## src/rtl/uart_pkg.sv

```systemverilog
// Shared definitions for the UART receive path: FSM state encoding and
// default frame/oversampling constants.
package uart_pkg;

  typedef enum logic [2:0] {
    IDLE,
    START,
    DATA,
    PARITY,
    STOP
  } rx_state_t;

  localparam int unsigned DBIT       = 8;
  localparam int unsigned SB_TICK    = 16;
  localparam int unsigned OVERSAMPLE = 16;

endpackage

```

## src/rtl/sync_2ff.sv

```systemverilog
// Generic two-flop synchronizer for asynchronous inputs; the reset value is
// a parameter so idle-high lines can come out of reset in their idle state.
module sync_2ff #(
  parameter int unsigned       WIDTH     = 1,
  parameter logic [WIDTH-1:0]  RESET_VAL = '0
) (
  input  logic             clk,
  input  logic             reset,
  input  logic [WIDTH-1:0] d,
  output logic [WIDTH-1:0] q
);

  logic [WIDTH-1:0] meta;

  always_ff @(posedge clk) begin
    if (!reset) begin
      meta <= RESET_VAL;
      q    <= RESET_VAL;
    end else begin
      meta <= d;
      q    <= meta;
    end
  end

endmodule

```

## src/rtl/uart_rx_parity.sv

```systemverilog
// UART receiver with parity and stop-bit checking, 16x oversampled by s_tick.
// Delivers each frame as a one-cycle rx_done_tick with dout and error flags.
module uart_rx_parity #(
  parameter int unsigned DBIT       = uart_pkg::DBIT,
  parameter int unsigned SB_TICK    = uart_pkg::SB_TICK,
  parameter bit          PARITY_ODD = 1'b0
) (
  input  logic            clk,
  input  logic            reset,
  input  logic            rx,
  input  logic            s_tick,
  output logic [DBIT-1:0] dout,
  output logic            rx_done_tick,
  output logic            parity_err,
  output logic            frame_err
);
  import uart_pkg::*;

  localparam int unsigned     NW        = (DBIT > 1) ? $clog2(DBIT) : 1;
  localparam logic [3:0]      S_MID     = 4'(OVERSAMPLE / 2 - 1);
  localparam logic [3:0]      S_LAST    = 4'(OVERSAMPLE - 1);
  localparam logic [3:0]      S_STOP    = 4'(SB_TICK - 1);
  localparam logic [NW-1:0]   N_LAST    = NW'(DBIT - 1);

  rx_state_t       state;
  logic [3:0]      s;
  logic [NW-1:0]   n;
  logic [DBIT-1:0] b;
  logic            p;
  logic            perr_n;
  logic            rx_s;

  sync_2ff #(
    .WIDTH    (1),
    .RESET_VAL(1'b1)
  ) u_rx_sync (
    .clk  (clk),
    .reset(reset),
    .d    (rx),
    .q    (rx_s)
  );

  always_ff @(posedge clk) begin
    if (!reset) begin
      state        <= IDLE;
      s            <= '0;
      n            <= '0;
      b            <= '0;
      p            <= 1'b0;
      perr_n       <= 1'b0;
      dout         <= '0;
      rx_done_tick <= 1'b0;
      parity_err   <= 1'b0;
      frame_err    <= 1'b0;
    end else begin
      rx_done_tick <= 1'b0;
      unique case (state)
        IDLE: begin
          if (!rx_s) begin
            s     <= '0;
            state <= START;
          end
        end
        START: begin
          if (s_tick) begin
            if (s == S_MID) begin
              // A line that is high again at mid-bit was only a glitch.
              if (!rx_s) begin
                s     <= '0;
                n     <= '0;
                p     <= PARITY_ODD;
                state <= DATA;
              end else begin
                state <= IDLE;
              end
            end else begin
              s <= s + 4'd1;
            end
          end
        end
        DATA: begin
          if (s_tick) begin
            if (s == S_LAST) begin
              s <= '0;
              b <= {rx_s, b[DBIT-1:1]};
              p <= p ^ rx_s;
              if (n == N_LAST) begin
                state <= PARITY;
              end else begin
                n <= n + NW'(1);
              end
            end else begin
              s <= s + 4'd1;
            end
          end
        end
        PARITY: begin
          if (s_tick) begin
            if (s == S_LAST) begin
              s      <= '0;
              perr_n <= p ^ rx_s;
              state  <= STOP;
            end else begin
              s <= s + 4'd1;
            end
          end
        end
        STOP: begin
          if (s_tick) begin
            if (s == S_STOP) begin
              dout         <= b;
              parity_err   <= perr_n;
              frame_err    <= ~rx_s;
              rx_done_tick <= 1'b1;
              state        <= IDLE;
            end else begin
              s <= s + 4'd1;
            end
          end
        end
        default: state <= IDLE;
      endcase
    end
  end

endmodule

```

## config.mk

```make
export PLATFORM = ihp-sg13g2
export DESIGN_NAME = uart_rx_parity
export DESIGN_NICKNAME = d
export VERILOG_FILES = /design/src/rtl/uart_pkg.sv /design/src/rtl/sync_2ff.sv /design/src/rtl/uart_rx_parity.sv
export SDC_FILE = /design/constraint.sdc
export NUM_CORES = 1
export LEC_CHECK = 0
export BUFFER_PORTS_ARGS = -buffer_cell sg13g2_buf_2
export CORE_MARGIN = 24
export CORE_UTILIZATION = 40
export DETAILED_ROUTE_END_ITERATION = 8
export SYNTH_ARGS = -nofsm -noshare
export SYNTH_HDL_FRONTEND = slang
export SYNTH_SLANG_ARGS = --single-unit
```

## constraint.sdc

```tcl
create_clock -name clk -period 1.24 [get_ports clk]
set_input_delay 0.248 -clock clk [delete_from_list [all_inputs] [get_ports clk]]
set_output_delay 0.248 -clock clk [all_outputs]
set_load 0.01 [all_outputs]
```

==> flow_summary.json, run 1 <==
{
  "outcome": "completed",
  "relSlewSlack": 0.878,
  "tightest_slew_ns": 0.306,
  "maxCapViolCount": 0,
  "required_ns": 1.35,
  "yosysTopAreaCellShare": 0.512,
  "ios": 15,
  "clkLatencyLatePin_ns": 0.22,
  "fin_util": 0.520,
  "ys_ff_latch": 33,
  "rsz0062_at_grt": "no",
  "setup_violations": 0,
  "hp-class": "input port to register",
  "detail-route-antenna-nets": 0,
  "final_area_um2": 3840,
  "vias_per_cell": 5.40,
  "fmax_mhz": 859,
  "reg2regPathDepth": 5,
  "finish.net_count": 273,
  "whs_path_depth": 2,
  "pwr-share-clk": 0.262,
  "diodes": 0,
  "grt_pass1_wl_mm": 8.96,
  "holdBufCountCts": 0,
  "power_frac_seq": 0.693,
  "yosys_warnings": 1,
  "clk_pin_slew_ns": 0.04,
  "finalPower_mw": 2.10,
  "endpoint_kind": "register",
  "vdd_drop_max_mv": 4.05,
  "powerDensity_nw_per_um2": 546,
  "routed_wl_mm": 5.36,
  "p_int_mw": 1.76,
  "startpoint_type": "register",
  "cts_buffers": 9,
  "synth.most_common_cell": "dfrbpq_1",
  "hold_violations": 0,
  "grt_overflow_total": 0,
  "die_y_um": 137,
  "rows": 22,
  "slowest_delay_ns": 0.26,
  "avgSynthCellArea_um2": 16.5,
  "synth_common_cells": "33 x dfrbpq_1, 18 x nor2_1, 16 x nand2_1",
  "arrival_ns": 1.27,
  "grt_max_degree": 9,
  "synth_cell_types": 28,
  "area_delta_synth_final_pct": 21.7,
  "vias": 1479,
  "synth.cell_area_um2": 3160,
  "drt_iter0_drc": 130,
  "period_minus_slack_ns": 1.16,
  "cts.sinks": 33,
  "ys.flop_type": "dfrbpq_1",
  "holdPathEnd": "u_rx_sync.meta$_SDFF_PN1_",
  "first_global_vias": 1517,
  "gp_congestion": 0.443,
  "coreArea_um2": 7380,
  "drc_errors": 0,
  "hp-start": "rx",
  "power_switching_mw": 0.337,
  "cts-resized-gates": 0,
  "combPwrFrac": 0.045,
  "start_util": 0.428,
  "path_cells": "buf_1 > nand4_1 > and3_1 > o21ai_1 > mux2_1",
  "numPortBuffers": 14,
  "h-tree-depth": 3,
  "p_leak_nw": 235,
  "drive_above_1_share": 0.113,
  "r2r_start": "s[3]$_SDFFE_PN0P_",
  "track_usage": 0.0416,
  "drv_fanout": 0,
  "tapCellCount": 0,
  "crit_slowest_cell": "dfrbpq_1",
  "skew_ns": 0.00615,
  "cts_tree": "built",
  "crit_type": "register to register",
  "ys_seq_area_frac": 0.512,
  "reg2reg_to": "s[1]$_SDFFE_PN0P_",
  "cts.path.max_buffers": 2,
  "drt-pass1-iter-count": 4,
  "yosys.area.top_type": "dfrbpq_1",
  "synthCells": 191,
  "wl_per_cell_um": 19.6,
  "dpl.hpwl_mm": 4.10,
  "antenna_found_initial": 0,
  "r2r_slack_ns": 0.08,
  "placed_cell_area_um2": 3650,
  "crit_fanout": 8,
  "synthTopCellsByArea": "dfrbpq_1 51%, mux2_1 6.3%, nor2_1 4.1%",
  "drv_slew": 0,
  "swShare": 0.161,
  "dieWidth_um": 137,
  "dieArea_um2": 18700,
  "min_period_over_period": 0.938,
  "cts-root-buf": "buf_4"
}
-- registers in the layout (all words and copies together), names as in the netlist --
register,count
b,8
dout,8
s,4
n,3
state,3
frame_err,1
p,1
parity_err,1
perr_n,1
rx_done_tick,1
u_rx_sync.meta,1
u_rx_sync.q,1
-- logic make-up after synthesis --
| family | synth area share |
|---|---|
| AO/OA/AOI/OAI | 0.101 |
| XOR/XNOR | 0.00460 |
| buffers and inverters | 0.0442 |
| flip-flops | 0.512 |
| multiplexers | 0.0632 |
| other | 0.00230 |
| AND/OR/NAND/NOR | 0.273 |
-- cell usage in the layout (no fill, tap or decap), drive strengths merged --
cell    synthesis  layout
or3             3       3
nand3b          1       1
nand3           5       5
nor3            6       6
nor2           18      18
nand2          16      16
and4            1       1
nor2b           3       3
mux2           11      11
a221oi          3       3
inv             8      15
and2           12      12
nor4            4       4
tiehi           1      33
nand2b         13      13
buf            10      54
a21o            3       3
and3            1       1
xnor2           1       1
or2             1       1
dfrbpq         33      33
o21ai          11      11
a22oi           1       1
a21oi          14      14
nand4          11      11
-- power groups by stage --
stage               clock (mW)  combinational (mW)  sequential, mW
detailed placement           0              0.0906            1.47
floorplan                    0              0.0667            1.47
finish                   0.550              0.0933            1.45
global placement             0              0.0900            1.47
global route             0.612               0.107            1.45
CTS                      0.567              0.0908            1.45
-- final cells by class --
| type | count | area [µm²] |
|---|---|---|
| Sequential cell | 33 | 1620 |
| Fill cell | 427 | 3540 |
| Timing Repair Buffer | 45 | 379 |
| Clock inverter | 7 | 38.1 |
| Inverter | 8 | 43.5 |
| Clock buffer | 9 | 131 |
| Tie cell | 33 | 240 |
| Multi-Input combinational cell | 139 | 1400 |
-- metrics by stage --
stage	cells	setup WS [ns]	hold WS (ns)	setup TNS, ns
floorplan	223	0.114	0.253	0
global placement	255	0.0525	0.255	0
detailed placement	255	-0.0206	0.258	-0.0207
CTS	271	0.0502	0.175	0
global route	274	0.0123	0.163	0
finish	274	0.0764	0.181	0
-- critical path: cells and delay by family, from the launching register on --
kind | cells | cell delay (ns)
DFF | 1 | 0.26
muxes | 1 | 0.20
AOI/OAI and AO/OA | 1 | 0.16
buffers and inverters | 1 | 0.13
and+or+nand+nor | 2 | 0.30
-- layer usage --
| layer | global-route usage | wire length [µm] |
|---|---|---|
| Metal2 | 0.107 | 2920 |
| Metal3 | 0.0640 | 2360 |
| Metal4 | 0 | 82 |
| Metal5 | 0 | 0 |
-- worst max path at each step --
stage / slack [ns] / from / to
after CTS: 0.05 / s[0]$_SDFFE_PN0P_ / dout[6]$_SDFFE_PN0P_
final: 0.08 / s[3]$_SDFFE_PN0P_ / s[1]$_SDFFE_PN0P_
after global routing: 0.01 / s[0]$_SDFFE_PN0P_ / dout[4]$_SDFFE_PN0P_
after floorplan: 0.11 / s_tick / dout[0]$_SDFFE_PN0P_
after detailed placement: -0.02 / s_tick / dout[6]$_SDFFE_PN0P_
after global placement: 0.05 / s_tick / dout[5]$_SDFFE_PN0P_
-- what timing repair did --
item,CTS,global route
setup buffers,0,3
endpoints found under the hold margin,0,0
setup endpoints to repair,0,7
Power figures use the tool's default switching activity.
==> run 2: changes to the inputs <==
- ABC_AREA: default -> 1
==> run 2 against run 1 <==
  * Via count is 2.4% lower
  * Synthesized cell count rose by 14%
  * Wire length down 11%
  * Combinational power grew to 7.7 times the previous value
  * Clock skew fell by 0.0028 ns
  * Largest cell class unchanged
==> flow_summary.json, run 2 <==
{
  "outcome": "completed",
  "p_int_mw": 2.10,
  "grt_overflow_total": 0,
  "grt_max_degree": 9,
  "dr_wl_metal3_mm": 2.30,
  "swShare": 0.269,
  "tightest_slew_ns": 0.211,
  "finalPower_mw": 2.87,
  "hp-class": "input port to register",
  "tapCellCount": 0,
  "synthCells": 217,
  "power_frac_seq": 0.562,
  "ys_ff_latch": 33,
  "track_usage": 0.0376,
  "drt_iter0_drc": 83,
  "drive_above_1_share": 0.162,
  "synth_common_cells": "35 x inv_1, 33 x dfrbpq_1, 29 x nand2_1",
  "grt_pass1_wl_mm": 8.11,
  "final_cell_mix": "42 x inv_1, 33 x dfrbpq_1, 33 x tiehi, 29 x nand2_1, 25 x o21ai_1",
  "ios": 15,
  "area_delta_synth_final_pct": 19.2,
  "start_util": 0.429,
  "pwr-share-clk": 0.189,
  "ys.flop_type": "dfrbpq_1",
  "clkLatencyLatePin_ns": 0.22,
  "required_ns": 1.34,
  "p_leak_nw": 233,
  "final_cells": 290,
  "final_common_cell": "inv_1",
  "cts_buffers": 9,
  "cts-root-buf": "buf_4",
  "wl_per_cell_um": 16.4,
  "dr_wl_metal4_um": 64,
  "drv_slew": 0,
  "antenna_found_initial": 0,
  "fmax_mhz": 895,
  "cts_tree": "built",
  "startpoint_type": "register",
  "ys_seq_area_frac": 0.511,
  "avgSynthCellArea_um2": 14.6,
  "coreArea_um2": 7380,
  "skew_ns": 0.00333,
  "dpl.hpwl_mm": 3.71,
  "arrival_ns": 1.21,
  "crit_fanout": 8,
  "finish.net_count": 289,
  "drc_errors": 0,
  "detail-route-antenna-nets": 0,
  "reg.largest.list": "b x8, dout x8, s x4",
  "powerDensity_nw_per_um2": 761,
  "setup_violations": 0,
  "maxCapViolCount": 0,
  "rsz0062_at_grt": "yes",
  "vdd_drop_max_mv": 5.07,
  "synth.most_common_cell": "inv_1",
  "yosys_warnings": 1,
  "synth.cell_area_um2": 3170,
  "vias_per_cell": 4.98,
  "period_minus_slack_ns": 1.12,
  "crit_type": "register to register",
  "dp_cells": 272,
  "power_switching_mw": 0.772,
  "combPwrFrac": 0.249,
  "routed_wl_mm": 4.77,
  "dieWidth_um": 137,
  "hold_violations": 0,
  "die_y_um": 137,
  "vias": 1444,
  "numPortBuffers": 14,
  "yosys.area.top_type": "dfrbpq_1",
  "yosysTopAreaCellShare": 0.511,
  "holdWs_ns": 0.181,
  "clk_pin_slew_ns": 0.04,
  "h-tree-depth": 3,
  "cts.path.max_buffers": 2,
  "rows": 22,
  "dieArea_um2": 18800,
  "synth_cell_types": 26,
  "holdBufCountCts": 0,
  "synthTopCellsByArea": "dfrbpq_1 51%, o21ai_1 7.2%, a21oi_1 6.9%",
  "gp_congestion": 0.465,
  "nFillCells": 468,
  "drt-pass1-iter-count": 4,
  "diodes": 0,
  "first_global_vias": 1472,
  "drv_fanout": 0,
  "relSlewSlack": 0.916,
  "min_period_over_period": 0.901,
  "cts.sinks": 33,
  "drt-metal2-wl_mm": 2.40,
  "endpoint_kind": "register",
  "pre_cts_ws_ns": 0.0773,
  "layout_setup_ws_ns": 0.122
}
run 2: what timing repair did:
item / CTS / global route
gates resized for setup: 0 / 1
setup buffers: 0 / 2
hold endpoints to repair: 0 / 0
endpoints found under the setup margin: 0 / 18
run 2: area by class of cell:
type                            instances  area [µm²]  area share
Clock buffer                            9         131      0.0346
Multi-Input combinational cell        137        1250       0.331
Clock inverter                          7        38.1      0.0101
Sequential cell                        33        1620       0.428
Tie cell                               33         240      0.0635
Timing Repair Buffer                   32         278      0.0736
Inverter                               39         223      0.0591
run 2: critical path, stage by stage (launching register included):
cell and delay [ns]:
dfrbpq_1 0.23, nand2_2 0.12, nor3_2 0.16, nand3_1 0.12
buf_4 0.10, buf_2 0.11, buf_1 0.09, a21oi_1 0.07
run 2: path summary, 6_finish.rpt:
check / end / cells past startpoint / startpoint / slack [ns]
max: dout[4]$_SDFFE_PN0P_ / 7 / s[0]$_SDFFE_PN0P_ / 0.12
min: u_rx_sync.meta$_SDFF_PN1_ / 2 / rx / 0.18
max reg2reg: dout[4]$_SDFFE_PN0P_ / 7 / s[0]$_SDFFE_PN0P_ / 0.12
min reg2reg: u_rx_sync.q$_SDFF_PN1_ / 1 / u_rx_sync.meta$_SDFF_PN1_ / 0.27
run 2: per-stage QoR:
step | util | TNS (ns) | cell area [µm²]
final | 0.511 | 0 | 3770
after global placement | 0.484 | 0 | 3580
after detailed placement | 0.484 | 0 | 3580
after global routing | 0.511 | -0.00942 | 3770
after floorplan | - | 0 | 3400
after CTS | 0.507 | 0 | 3740
run 2: kinds of logic (layout without fill, tap and decap cells):
logic type / Yosys count / after routing / synth area share
DFF: 33 / 33 / 0.511
xor gates and xnor gates: 1 / 1 / 0.00458
and+or+nand+nor: 84 / 84 / 0.233
other: 1 / 33 / 0.00229
buffers and inverters: 46 / 87 / 0.0951
AOI/OAI and AO/OA: 52 / 52 / 0.154
run 2: power by group through the flow:
stage               Sequential, mW  Clock, mW  Combinational [mW]
floorplan                     1.62          0               0.565
global placement              1.63          0               0.703
detailed placement            1.63          0               0.706
CTS                           1.61      0.567               0.710
global route                  1.62      0.613               0.832
finish                        1.61      0.543               0.716
run 2: layer usage:
metal   GRT usage  vias up  part of all wire
Metal1          -      828                 -
Metal2     0.0921      608              0.50
Metal3     0.0610        8              0.48
Metal4   0.000708        0             0.013
Metal5          0        -                 0
==> run 3: changes to the inputs <==
- GPL_TIMING_DRIVEN: default -> 0
==> run 3 against run 2 <==
  * Global-route usage up 0.088 points
  * First-iteration DRC count down 18%
  * Worst setup slack got worse by 0.028 ns
  * Via count grew 2.8%
  * Utilization up 0.32 points
  * Wire length increased by 3.8%
  * Combinational power barely moved
  * Clock skew grew 0.0034 ns
  * Critical endpoint is now dout[3]$_SDFFE_PN0P_
==> flow_summary.json, run 3 (synthesized netlist as in run 2, its figures left out) <==
{
  "fmax_mhz": 873,
  "crit_fanout": 8,
  "track_usage": 0.0385,
  "first_global_vias": 1491,
  "power_switching_mw": 0.770,
  "grt_pass1_wl_mm": 8.38,
  "coreArea_um2": 7380,
  "rows": 22,
  "arrival_ns": 1.23,
  "finish.net_count": 290,
  "h-tree-depth": 3,
  "clkLatencyLatePin_ns": 0.22,
  "crit_slowest_cell": "dfrbpq_2",
  "tightest_slew_ns": 0.221,
  "diodes": 0,
  "grt_overflow_total": 0,
  "grt_max_degree": 9,
  "combPwrFrac": 0.249,
  "endpoint_kind": "register",
  "gp_congestion": 0.464,
  "drc_errors": 0,
  "path_cells": "inv_1 > nand3_1 > inv_1 > nand3_1 > buf_1 > buf_2 > buf_2 > a21oi_1",
  "crit_type": "register to register",
  "antenna_found_initial": 0,
  "cts_tree": "built",
  "tapCellCount": 0,
  "hp-class": "input port to register",
  "area_delta_synth_final_pct": 19.9,
  "required_ns": 1.33,
  "holdWs_ns": 0.185,
  "wl_per_cell_um": 17.0,
  "ios": 15,
  "vias": 1485,
  "dieArea_um2": 18800,
  "swShare": 0.267,
  "use_metal3": 0.0647,
  "min_period_over_period": 0.924,
  "vias_per_cell": 5.10,
  "routed_wl_mm": 4.95,
  "clk_pin_slew_ns": 0.04,
  "cts_buffers": 9,
  "fin_util": 0.514,
  "relSlewSlack": 0.912,
  "period_minus_slack_ns": 1.15,
  "cts.sinks": 33,
  "cts.path.max_buffers": 2,
  "drv_fanout": 0,
  "holdBufCountCts": 0,
  "gr-usage-metal4": 0,
  "drt-pass1-iter-count": 4,
  "final_cell_mix": "42 x inv_1, 33 x tiehi, 31 x dfrbpq_1, 28 x nand2_1, 25 x o21ai_1",
  "drv_slew": 0,
  "power_frac_seq": 0.562,
  "numPortBuffers": 13,
  "slowest_delay_ns": 0.22,
  "cts-root-buf": "buf_4",
  "rsz0062_at_grt": "yes",
  "hold_violations": 0,
  "p_int_mw": 2.11,
  "skew_ns": 0.00672,
  "die_y_um": 137,
  "start_util": 0.429,
  "final_common_cell": "inv_1",
  "dpl.hpwl_mm": 3.85,
  "grt-busiest-layer": "Metal2",
  "p_leak_nw": 240,
  "startpoint_type": "register",
  "reg.largest.list": "b x8, dout x8, s x4",
  "vdd_drop_max_mv": 13.1,
  "powerDensity_nw_per_um2": 759,
  "use_metal2": 0.0921,
  "drive_above_1_share": 0.179,
  "outcome": "completed",
  "pwr-share-clk": 0.189,
  "dieWidth_um": 137,
  "detail-route-antenna-nets": 0,
  "setup_violations": 0,
  "maxCapViolCount": 0,
  "drt_iter0_drc": 68,
  "finalPower_mw": 2.88
}
[run 3: cell types whose count changed in the layout (fill, tap and decap cells not counted), sizes merged]
cell,delta
buf,+1
[run 3: final cells by class]
type	instances	area, µm²
fillers	430	3590
flip-flops and latches	33	1620
tie cells	33	240
multi-input cells	137	1250
repair buffers	26	220
clock buffers	9	131
inverters	39	223
clock inverters	7	38.1
plain buffers	7	78.0
[run 3: worst paths after layout]
path | start | to | slack, ns | depth (start not counted)
worst min register to register | u_rx_sync.meta$_SDFF_PN1_ | u_rx_sync.q$_SDFF_PN1_ | 0.27 | 1
worst max-delay path | state[0]$_SDFFE_PN0P_ | dout[3]$_SDFFE_PN0P_ | 0.09 | 8
worst max register to register | state[0]$_SDFFE_PN0P_ | dout[3]$_SDFFE_PN0P_ | 0.09 | 8
worst min-delay path | rx | u_rx_sync.meta$_SDFF_PN1_ | 0.19 | 2
[run 3: stage by stage]
step / instance area [µm²] / worst slack, ns / TNS [ns] / std cells
after global placement: 3520 / 0.119 / 0 / 262
after floorplan: 3400 / 0.259 / 0 / 249
after CTS: 3770 / 0.00213 / 0 / 290
after detailed placement: 3560 / -0.0483 / -0.210 / 268
final: 3800 / 0.0942 / 0 / 291
after global routing: 3800 / -0.00738 / -0.00775 / 291
[run 3: worst max-delay path: cells and delay by family, from the launching register on]
family | cells | cell delay [ns]
buf+inv | 5 | 0.46
flops | 1 | 0.22
simple gates | 2 | 0.22
compound gates | 1 | 0.11
[run 3: repair_timing]
action / in CTS / in global routing
cloned: 0 / 0
setup endpoints to repair: 13 / 21
resized for setup: 0 / 8
setup buffers: 6 / 1
pin swaps: 3 / 3
[run 3: power groups by stage]
stage	Clock (mW)	Combinational (mW)	Sequential, mW
2_1_floorplan	0	0.565	1.62
3_3_place_gp	0	0.665	1.63
3_5_place_dp	0	0.675	1.63
4_1_cts	0.560	0.693	1.61
5_1_grt	0.608	0.831	1.62
6_report	0.544	0.718	1.62
[run 3: layer usage]
layer   up-vias  routed length [µm]  share of wire
Metal1      829                   -              -
Metal5        -                   0              0
Metal2      644                2640           0.53
Metal4        0                  36         0.0073
Metal3       12                2270           0.46
